File: config.mk
export PLATFORM = ihp-sg13g2
export DESIGN_NAME = index_mask_decoder_flat
export DESIGN_NICKNAME = d
export VERILOG_FILES = /design/src/rtl/index_mask_decoder_if.sv /design/src/rtl/index_mask_decoder.sv /design/src/flat_wrapper.sv
export SDC_FILE = /design/constraint.sdc
export NUM_CORES = 1
export LEC_CHECK = 0
export BUFFER_PORTS_ARGS = -buffer_cell sg13g2_buf_2
export CAP_MARGIN = 20
export CORE_MARGIN = 22
export CORE_UTILIZATION = 39
export CTS_CLUSTER_DIAMETER = 40
export DETAILED_ROUTE_END_ITERATION = 7
export SYNTH_ARGS = -nofsm -noshare
export SYNTH_HDL_FRONTEND = slang
export SYNTH_SLANG_ARGS = --single-unit
File: constraint.sdc
create_clock -name clk -period 2.5 [get_ports clk]
set_clock_uncertainty 0.1 [all_clocks]
set_input_delay 0.125 -clock clk [delete_from_list [all_inputs] [get_ports clk]]
set_output_delay 0.125 -clock clk [all_outputs]
set_load 0.005 [all_outputs]
File: src/rtl/index_mask_decoder_if.sv
// Index-to-mask stream bundle: indexed input beats and framed mask output.
interface index_mask_decoder_if #(
  parameter int OUTPUT_WIDTH = 8
);
  localparam int IDX_W = $clog2(OUTPUT_WIDTH);

  logic                    in_valid;
  logic                    in_ready;
  logic [IDX_W-1:0]        in_index;
  logic                    in_mode;
  logic                    in_last;
  logic                    out_valid;
  logic                    out_ready;
  logic [OUTPUT_WIDTH-1:0] out_mask;
  logic                    out_error;

  modport master (
    output in_valid,
    output in_index,
    output in_mode,
    output in_last,
    output out_ready,
    input  in_ready,
    input  out_valid,
    input  out_mask,
    input  out_error
  );

  modport slave (
    input  in_valid,
    input  in_index,
    input  in_mode,
    input  in_last,
    input  out_ready,
    output in_ready,
    output out_valid,
    output out_mask,
    output out_error
  );
endinterface

File: src/rtl/index_mask_decoder.sv
// Decodes a stream of bit indices into one-hot or span masks and
// OR-accumulates them into one mask per frame.
module index_mask_decoder #(
  parameter int OUTPUT_WIDTH = 8
) (
  input logic                clk,
  input logic                rst_n,
  index_mask_decoder_if.slave bus
);
  typedef enum logic {
    ACCUM,
    HOLD
  } state_e;

  state_e state_q, state_d;

  logic [OUTPUT_WIDTH-1:0] acc_q, acc_d;
  logic                    err_q, err_d;
  logic [OUTPUT_WIDTH-1:0] mask_q, mask_d;
  logic                    oerr_q, oerr_d;

  logic [OUTPUT_WIDTH-1:0] dec;
  logic                    oob;
  int unsigned             idx_u;
  logic                    fire;
  logic                    drain;

  assign idx_u = 32'(bus.in_index);

  // Out-of-range span indices naturally give all ones via the compare.
  always_comb begin
    dec = '0;
    for (int unsigned i = 0; i < OUTPUT_WIDTH; i++) begin
      if (bus.in_mode) begin
        dec[i] = (i < idx_u);
      end else begin
        dec[i] = (i == idx_u);
      end
    end
  end

  assign oob = !bus.in_mode &&
               (idx_u >= 32'(OUTPUT_WIDTH));

  assign bus.in_ready  = (state_q == ACCUM) ||
                         bus.out_ready;
  assign bus.out_valid = (state_q == HOLD);
  assign bus.out_mask  = mask_q;
  assign bus.out_error = oerr_q;

  assign fire  = bus.in_valid && bus.in_ready;
  assign drain = (state_q == HOLD) &&
                 bus.out_ready && !fire;

  always_comb begin
    state_d = state_q;
    acc_d   = acc_q;
    err_d   = err_q;
    mask_d  = mask_q;
    oerr_d  = oerr_q;
    unique case (1'b1)
      fire && bus.in_last: begin
        mask_d  = acc_q | dec;
        oerr_d  = err_q | oob;
        acc_d   = '0;
        err_d   = 1'b0;
        state_d = HOLD;
      end
      fire && !bus.in_last: begin
        acc_d   = acc_q | dec;
        err_d   = err_q | oob;
        state_d = ACCUM;
      end
      drain: begin
        state_d = ACCUM;
      end
      default: begin
      end
    endcase
  end

  always_ff @(posedge clk or negedge rst_n) begin
    if (!rst_n) begin
      state_q <= ACCUM;
      acc_q   <= '0;
      err_q   <= 1'b0;
      mask_q  <= '0;
      oerr_q  <= 1'b0;
    end else begin
      state_q <= state_d;
      acc_q   <= acc_d;
      err_q   <= err_d;
      mask_q  <= mask_d;
      oerr_q  <= oerr_d;
    end
  end
endmodule
File: src/flat_wrapper.sv
// flat-port wrapper written by rule: the top's interface ports become plain ports
module index_mask_decoder_flat 
#(
  parameter int OUTPUT_WIDTH = 8
)
  (clk, rst_n, bus_in_valid, bus_in_index, bus_in_mode, bus_in_last, bus_out_ready, bus_in_ready, bus_out_valid, bus_out_mask, bus_out_error);
  index_mask_decoder_if #(.OUTPUT_WIDTH(OUTPUT_WIDTH)) bus_i ();
  input logic clk;
  input logic rst_n;
  input wire logic [$bits(bus_i.in_valid)-1:0] bus_in_valid;
  input wire logic [$bits(bus_i.in_index)-1:0] bus_in_index;
  input wire logic [$bits(bus_i.in_mode)-1:0] bus_in_mode;
  input wire logic [$bits(bus_i.in_last)-1:0] bus_in_last;
  input wire logic [$bits(bus_i.out_ready)-1:0] bus_out_ready;
  output wire logic [$bits(bus_i.in_ready)-1:0] bus_in_ready;
  output wire logic [$bits(bus_i.out_valid)-1:0] bus_out_valid;
  output wire logic [$bits(bus_i.out_mask)-1:0] bus_out_mask;
  output wire logic [$bits(bus_i.out_error)-1:0] bus_out_error;
  assign bus_i.in_valid = bus_in_valid;
  assign bus_i.in_index = bus_in_index;
  assign bus_i.in_mode = bus_in_mode;
  assign bus_i.in_last = bus_in_last;
  assign bus_i.out_ready = bus_out_ready;
  assign bus_in_ready = bus_i.in_ready;
  assign bus_out_valid = bus_i.out_valid;
  assign bus_out_mask = bus_i.out_mask;
  assign bus_out_error = bus_i.out_error;
  index_mask_decoder #(.OUTPUT_WIDTH(OUTPUT_WIDTH)) u_core (.clk(clk), .rst_n(rst_n), .bus(bus_i));
endmodule
==> results.toml, run 1 <==
[place]
placed_cells = 116
placed_area_um2 = 1790
dp_hpwl_um = 2200
place.port_buffers = 19
routabilityCongestion = 0.521
post-place-ws_ns = 1.28

[cells_and_area]
layout-drive-gt1-share = 0.246
fillCellCount = 256
area.growth.synth_to_final_pct = 9.96
final_cell_count_no_fill = 122
stdcell_area_um2 = 1840
finalNetCount = 132
layout_commonest_cell = "buf_2"
n_antenna_cell = 0
final_cell_mix = "buf_2 (24), dfrbpq_1 (19), nand2_1 (15)"

[die]
core_um2 = 4190
die-area_um2 = 12000
die_width_um = 110
initial_utilization = 0.400
io_pins = 20
nWellTaps = 0
die_h_um = 110
rows = 17

[synth]
synth.cell_area_um2 = 1680
ys_types = 24
syn_area_per_cell_um2 = 17.6
yosys_register_bits = 19
yosysWarningCount = 1
seq_area_frac_synth = 0.555
synth_nets = 104
netlist_instances = 95

[sta]
tightestPinTransition_ns = 0.201
finalSetupTns_ns = 0
fanout_violations = 0
max_freq_mhz = 849
fin_crit_sh = 0.471
relSlewSlack = 0.920
rsz0062_at_grt = "false"
slew_violations = 0
fin_crit_ns = 1.18
setup_slack_ns = 1.32
setup_viol = 0
hold_viol_final = 0

[clocking]
cts-root-buf = "buf_2"
hold_buffers = 0
cts.clk_slew.worst_paths_ns = 0.06
cts_max_level = 2
numCtsBuffers = 5
cts_resized = 0
cts_setup_buffers = 0
clock_path_buffers = 2
clk_latency_ns = 0.19
clkSinkCount = 19
cts_tree = "done"

[critical_path]
start_kind = "flip-flop"
worst_setup_path_end_kind = "flip-flop"
cp_slowest_cell = "mux2_2"
critPathArrivalTime_ns = 1.15
path_max_fanout = 7
crit_type = "reg2reg"
cp.required_ns = 2.47
worst_path_most_repeated_cell = "buf_1"
critPathMaxStageDelay_ns = 0.21
path_cells = "nand2b_2, nand3_1, buf_1, buf_1, mux2_2"

[drt]
final_antenna_net_count = 0
wl_per_cell_um = 22.1
drt_iter0_markers = 36
wl_metal3_um = 1160
wirelength_um = 2690
routed_via_density = 5.84
num_vias = 713
wl_metal4_um = 11
drc = 0
drtPass1Iterations = 4
wl_metal2_um = 1520

[global_route]
grt-ovfl-total = 0
grt_max_degree = 9
grt_pass1_wl_um = 4460
grtUsagemetal3 = 0.0512
grt_use_total = 0.0341
gr-max-usage-layer = "Metal2"
grt_pass1_vias = 750
grt_use_metal2 = 0.0902
antenna_found_initial = 0
use_metal4 = 0

[run_status]
status = "finished, final reports clean"

[power_and_ir_drop]
cellLeakagePower_nw = 155
ir_drop_mv = 2.14
p_total_uw = 642
p_per_area_nw_per_um2 = 348

[hold_path]
hold_class = "in2reg"

[run]
cap_viol_max_count = 0
[critical path, delay by kind of cell, from the launching register on]
| family | cells | cell delay (ns) |
|---|---|---|
| muxes | 1 | 0.21 |
| and+or+nand+nor | 2 | 0.20 |
| buffers and inverters | 2 | 0.36 |
| DFF | 1 | 0.20 |
[flip-flops by register name (all words and copies together) (netlist names)]
signal,cells
u_core.bus.out_error,1
u_core.err_q,1
u_core.bus.out_valid,1
u_core.bus.out_mask,8
u_core.acc_q,8
[routing by layer]
metal   share of wire  vias to the layer above
Metal2           0.57                      323
Metal4         0.0041                        0
Metal1              -                      384
Metal5              0                        -
Metal3           0.43                        6
[cell type report]
class	instances	area (um2)	share of cell area
Inverter	5	27.2	0.0148
Clock inverter	1	5.44	0.00295
Sequential cell	19	931	0.505
Clock buffer	5	45.4	0.0246
Timing Repair Buffer	26	223	0.121
Multi-Input combinational cell	66	611	0.332
[synthesized netlist by cell type, drive strengths merged]
master  number  share of area
mux2         1          0.012
buf          5          0.064
nor2b        3          0.016
nor3         7          0.042
dfrbpq      19           0.56
nand2b       3          0.019
xor2         1         0.0087
a221oi       1         0.0087
nor2         5          0.024
nand3        1         0.0054
and3         1         0.0076
nand2       17          0.078
inv          5          0.016
or3          1         0.0076
a21oi       13          0.070
o21ai       10          0.054
and2         2          0.011
[logic make-up after synthesis]
kind of cell,after synthesis,synth area share
compound gates,24,0.133
xor+xnor,1,0.00866
buf+inv,10,0.0801
flops,19,0.555
mux,1,0.0119
simple gates,40,0.211
[final timing paths]
path                                      start              endpoint  slack [ns]  cells past startpoint
setup / recovery           u_core.bus.out_valid  u_core.bus.out_error        1.32                      5
hold / removal                    bus_out_ready  u_core.bus.out_valid        0.06                      3
setup reg to reg           u_core.bus.out_valid  u_core.bus.out_error        1.32                      5
hold reg to reg                    u_core.err_q          u_core.err_q        0.18                      1
max in group asynchronous                 rst_n       u_core.acc_q[4]        1.75                      3
min in group asynchronous                 rst_n  u_core.bus.out_error        0.08                      1
[where the power goes]
group          internal [mW]  switching [mW]  total (mW)
combinational         0.0342          0.0413      0.0755
clock                 0.0409          0.0614       0.102
sequential             0.453          0.0111       0.464
[through the flow]
stage / util / hold WS (ns)
after global routing: 0.439 / 0.0606
after floorplan: - / 0.122
after CTS: 0.439 / 0.0664
after global placement: 0.427 / 0.170
final: 0.439 / 0.0625
after detailed placement: 0.427 / 0.166
Power figures use the tool's default switching activity.
==> inputs of run 2 (changes only) <==
Clock period 2.5 ns to 1 ns, I/O delays scaled along.
==> run 2 against run 1 <==
Compared with the run above: via count is 3.4% higher; core utilization is 2.1 points higher; non-clock buffer count is 6 higher; global-route usage is 0.12 points lower; final area is 4.7% higher; critical endpoint is now u_core.bus.out_mask[2]; highest routed layer unchanged.
==> results.toml, run 2 (synthesis results as in run 1) <==
[die]
die-area_um2 = 12000
nWellTaps = 0
initial_utilization = 0.400
die_width_um = 110
rows = 17
core_um2 = 4190
die_h_um = 110
io_pins = 20

[clocking]
clock_path_buffers = 2
cts.clk_slew.worst_paths_ns = 0.06
cts_max_level = 2
cts_tree = "done"
cts-root-buf = "buf_2"
clk_latency_ns = 0.18
cts_resized = 0
clkSinkCount = 19
numCtsBuffers = 5

[drt]
wl_metal3_um = 1170
num_vias = 737
drt_iter0_markers = 39
drc = 0
wl_metal2_um = 1540
wirelength_um = 2730
drtPass1Iterations = 4
wl_metal4_um = 17
final_antenna_net_count = 0
wl_per_cell_um = 21.3
routed_via_density = 5.76
routed.top_layer = "Metal4"

[global_route]
grt_pass1_wl_um = 4370
grt_use_total = 0.0329
grt-ovfl-total = 0
grt_max_degree = 9
grt_pass1_vias = 751
antenna_found_initial = 0

[critical_path]
worst_setup_path_end_kind = "flip-flop"
start_kind = "flip-flop"
r2r_cells = 5
r2r_setup_slack_ns = 0.04
cp.required_ns = 0.94
path_max_fanout = 7
critPathArrivalTime_ns = 0.90
crit_type = "reg2reg"
r2r-end = "u_core.bus.out_mask[2]"
r2r_start = "u_core.bus.out_valid"

[cells_and_area]
n_antenna_cell = 0
area.growth.synth_to_final_pct = 15.2
stdcell_area_um2 = 1930
layout_commonest_cell = "buf_2"
final_cell_mix = "buf_2 (25), dfrbpq_1 (19), nand2_1 (15)"
finalNetCount = 138
fillCellCount = 262
layout-drive-gt1-share = 0.258

[hold_path]
hold_class = "in2reg"
hold_end = "u_core.acc_q[7]"
min_path_cells = 4
min_from = "bus_in_last"

[sta]
relSlewSlack = 0.898
fanout_violations = 0
finalSetupTns_ns = 0
slew_violations = 0
tightestPinTransition_ns = 0.255
fin_crit_ns = 0.958
fin_crit_sh = 0.958
max_freq_mhz = 1040
setup_viol = 0
rsz0062_at_grt = "false"
hold_viol_final = 0
whs_ns = 0.0308

[place]
placed_area_um2 = 1850
place.port_buffers = 19
routabilityCongestion = 0.514
dp_hpwl_um = 2250

[power_and_ir_drop]
p_per_area_nw_per_um2 = 840
cellLeakagePower_nw = 149
p_total_mw = 1.62
ir_drop_mv = 4.05

[run]
cap_viol_max_count = 0

[run_status]
status = "finished, final reports clean"
## run 2: cell count changes in the layout (fill, tap and decap cells not counted)
cell,previous run,this run
buf_1,7,8
buf_2,24,25
buf_4,0,1
buf_8,0,1
dlygate4sd3_1,0,2
## run 2: worst max path at each step
stage	start	end	cells after the start
6_report	u_core.bus.out_valid	u_core.bus.out_mask[2]	5
5_1_grt	u_core.bus.out_valid	u_core.bus.out_mask[2]	5
4_1_cts	u_core.bus.out_valid	u_core.bus.out_mask[2]	5
3_5_place_dp	u_core.bus.out_valid	u_core.bus.out_mask[2]	5
3_3_place_gp	u_core.bus.out_valid	u_core.bus.out_mask[6]	6
2_1_floorplan	u_core.bus.out_valid	u_core.bus.out_error	4
## run 2: timing repair
| item | 4_1_cts | 5_1_grt |
|---|---|---|
| endpoints found under the setup margin | 0 | 0 |
| hold buffers | 2 | 0 |
| setup buffers | 0 | 0 |
| endpoints found under the hold margin | 5 | 0 |
## run 2: through the flow
step	util	cells	setup slack, ns
floorplan	-	95	0.172
global placement	0.440	120	0.115
detailed placement	0.440	120	0.0563
finish	0.460	128	0.0425
global route	0.460	128	0.00350
CTS	0.460	128	0.0357
## run 2: critical path, cell delays in order, from the launching register on
cell and delay [ns]:
dfrbpq_1 0.20, nand2b_2 0.05, nand3_1 0.14, buf_8 0.12, buf_1 0.10, o21ai_1 0.11
## run 2: per-layer routing
layer,global-route usage,up-vias
Metal5,0,-
Metal2,0.0862,331
Metal3,0.0500,7
Metal4,0,0
Metal1,-,399
## run 2: area by class of cell
cell class	instances	area, um2	area share
flip-flops and latches	19	931	0.482
clock inverters	1	5.44	0.00282
multi-input cells	66	611	0.317
inverters	5	27.2	0.0141
clock buffers	5	45.4	0.0235
repair buffers	32	310	0.161
## run 2: power by group
group          switching [mW]  internal, mW
Sequential             0.0288          1.13
Combinational           0.105        0.0992
Clock                   0.154         0.102
==> inputs of run 3 (changes only) <==
Settings changed: ABC_AREA set to 1, GPL_TIMING_DRIVEN set to 0.
==> run 3 against run 2 <==
Compared with the run above: maximum frequency rose by 3.4%; wire length rose by 8.8%; area after synthesis down 0.76%; register-to-register slack improved by 0.03 ns; critical path type unchanged; clock-buffer cell count unchanged; sequential share of layout area shrank 1.3 points; combinational power grew 17%; core utilization increased by 1.7 points; critical path depth stayed put; clock power grew 4%.
==> results.toml, run 3 <==
[power_and_ir_drop]
ir_drop_mv = 7.62
p_per_area_nw_per_um2 = 850
cellLeakagePower_nw = 141

[cells_and_area]
layout_commonest_cell = "nand2_1"
area.growth.synth_to_final_pct = 19.4
utilization = 0.477
n_antenna_cell = 0
finalNetCount = 155
layout-drive-gt1-share = 0.221
final_cell_mix = "nand2_1 (33), buf_2 (24), dfrbpq_1 (18)"

[clocking]
cts.clk_slew.worst_paths_ns = 0.06
numCtsBuffers = 5
cts_tree = "done"
clk_latency_ns = 0.19
clkSinkCount = 19
clock_path_buffers = 2
cts_max_level = 2
cts-root-buf = "buf_2"

[sta]
fanout_violations = 0
fin_crit_sh = 0.926
setup_viol = 0
finalSetupTns_ns = 0
relSlewSlack = 0.898
rsz0062_at_grt = "false"
tightestPinTransition_ns = 0.255
max_freq_mhz = 1080
hold_viol_final = 0
slew_violations = 0
fin_crit_ns = 0.926

[global_route]
antenna_found_initial = 0
grt-ovfl-total = 0
grt_pass1_vias = 838
grt_pass1_wl_um = 4870
grt_max_degree = 9
grt_use_total = 0.0377

[die]
rows = 17
die-area_um2 = 11900
io_pins = 20
core_um2 = 4160
die_width_um = 109
nWellTaps = 0
die_h_um = 109
initial_utilization = 0.400

[critical_path]
path_max_fanout = 6
crit_type = "reg2reg"
r2r_cells = 5
worst_setup_path_end_kind = "flip-flop"
critPathArrivalTime_ns = 0.90
start_kind = "flip-flop"
cp.required_ns = 0.98

[drt]
wirelength_um = 2970
routed_via_density = 5.37
drtPass1Iterations = 4
final_antenna_net_count = 0
wl_per_cell_um = 20.5
drt_iter0_markers = 22
drc = 0
num_vias = 779

[synth]
ys_types = 16
synth_most_common_cell = "nand2_1"
yosys.area.top_type_share = 0.559
seq_area_frac_synth = 0.559
synth_top_flop_cell = "dfrbpq_1"
syn_area_per_cell_um2 = 15.0
synth_top_cell_by_area = "dfrbpq_1"
netlist_instances = 111
yosys_register_bits = 19
synth_common_cells = "nand2_1 (33), dfrbpq_1 (19), inv_1 (14)"
synth.cell_area_um2 = 1660
synth_nets = 120
yosysWarningCount = 1
synth.area.top_cells = "dfrbpq_1 (56%), nand2_1 (14%), nor2_1 (5.7%)"

[run]
cap_viol_max_count = 0

[place]
place.port_buffers = 19
routabilityCongestion = 0.529
dp_hpwl_um = 2310

[hold_path]
hold_class = "in2reg"
min_path_cells = 4

[run_status]
status = "finished, final reports clean"
## run 3: cell count changes in the layout (fill, tap and decap cells not counted), sizes merged, moves of 2 or more
| cell | delta |
|---|---|
| nand2b | -2 |
| nor2b | +2 |
| nand3 | +4 |
| nor2 | +8 |
| buf | -2 |
| and2 | -2 |
| a21oi | -9 |
| nor3 | -5 |
| inv | +10 |
| nand2 | +18 |
## run 3: cells by family (layout without fill, tap and decap cells)
group	count (synthesis)	count (layout)	share of synthesized area
AND/OR/NAND/NOR	62	62	0.294
flip-flops	19	19	0.559
AO/OA/AOI/OAI	13	13	0.0709
multiplexers	1	1	0.0109
buffers and inverters	16	50	0.0643
## run 3: final cells by class
type / count / area, um2
Inverter: 15 / 83.5
Sequential cell: 19 / 933
Fill cell: 271 / 2180
Clock buffer: 5 / 45.4
Multi-Input combinational cell: 76 / 626
Timing Repair Buffer: 28 / 270
Buffer: 1 / 23.6
Clock inverter: 1 / 5.44
## run 3: metal layers
metal	GRT usage	wire, um	part of all wire
Metal5	0	0	0
Metal4	0	17	0.0057
Metal3	0.0628	1380	0.47
Metal2	0.0915	1560	0.53
## run 3: what timing repair did
item,in CTS,in global routing
hold buffers,1,0
setup buffers,2,2
pin swaps,1,1
hold endpoints to repair,1,0
gates cloned,0,0
setup endpoints to repair,7,9
gates resized for setup,2,4
## run 3: through the flow
step           std cells  setup WS (ns)  hold WS, ns  total power [mW]  area (um2)
6_report             145         0.0735       0.0369              1.69        1990
5_1_grt              145        0.00407       0.0342              1.76        1990
4_1_cts              143         0.0221       0.0283              1.69        1950
3_5_place_dp         134         -0.177        0.168              1.43        1870
3_3_place_gp         130         0.0174        0.161              1.42        1840
2_1_floorplan        111          0.125       0.0470              1.31        1660
## run 3: worst paths after layout
path | from | end | slack [ns]
max | u_core.bus.out_valid | u_core.bus.out_mask[7] | 0.07
min | bus_in_last | u_core.acc_q[2] | 0.04
max reg2reg | u_core.bus.out_valid | u_core.bus.out_mask[7] | 0.07
min reg2reg | u_core.err_q | u_core.err_q | 0.18
max in group asynchronous | rst_n | u_core.acc_q[7] | 0.43
min in group asynchronous | rst_n | u_core.bus.out_valid | 0.07
## run 3: report_power, final
part           internal [mW]  switching, mW
sequential              1.15         0.0312
clock                  0.102          0.163
combinational          0.117          0.121
## run 3: worst max-delay path, cell delays in order, from the launching register on
cell,delay (ns)
dfrbpq_2,0.20
nand2_2,0.05
nand2_2,0.07
nor2b_2,0.10
buf_4,0.14
mux2_1,0.16
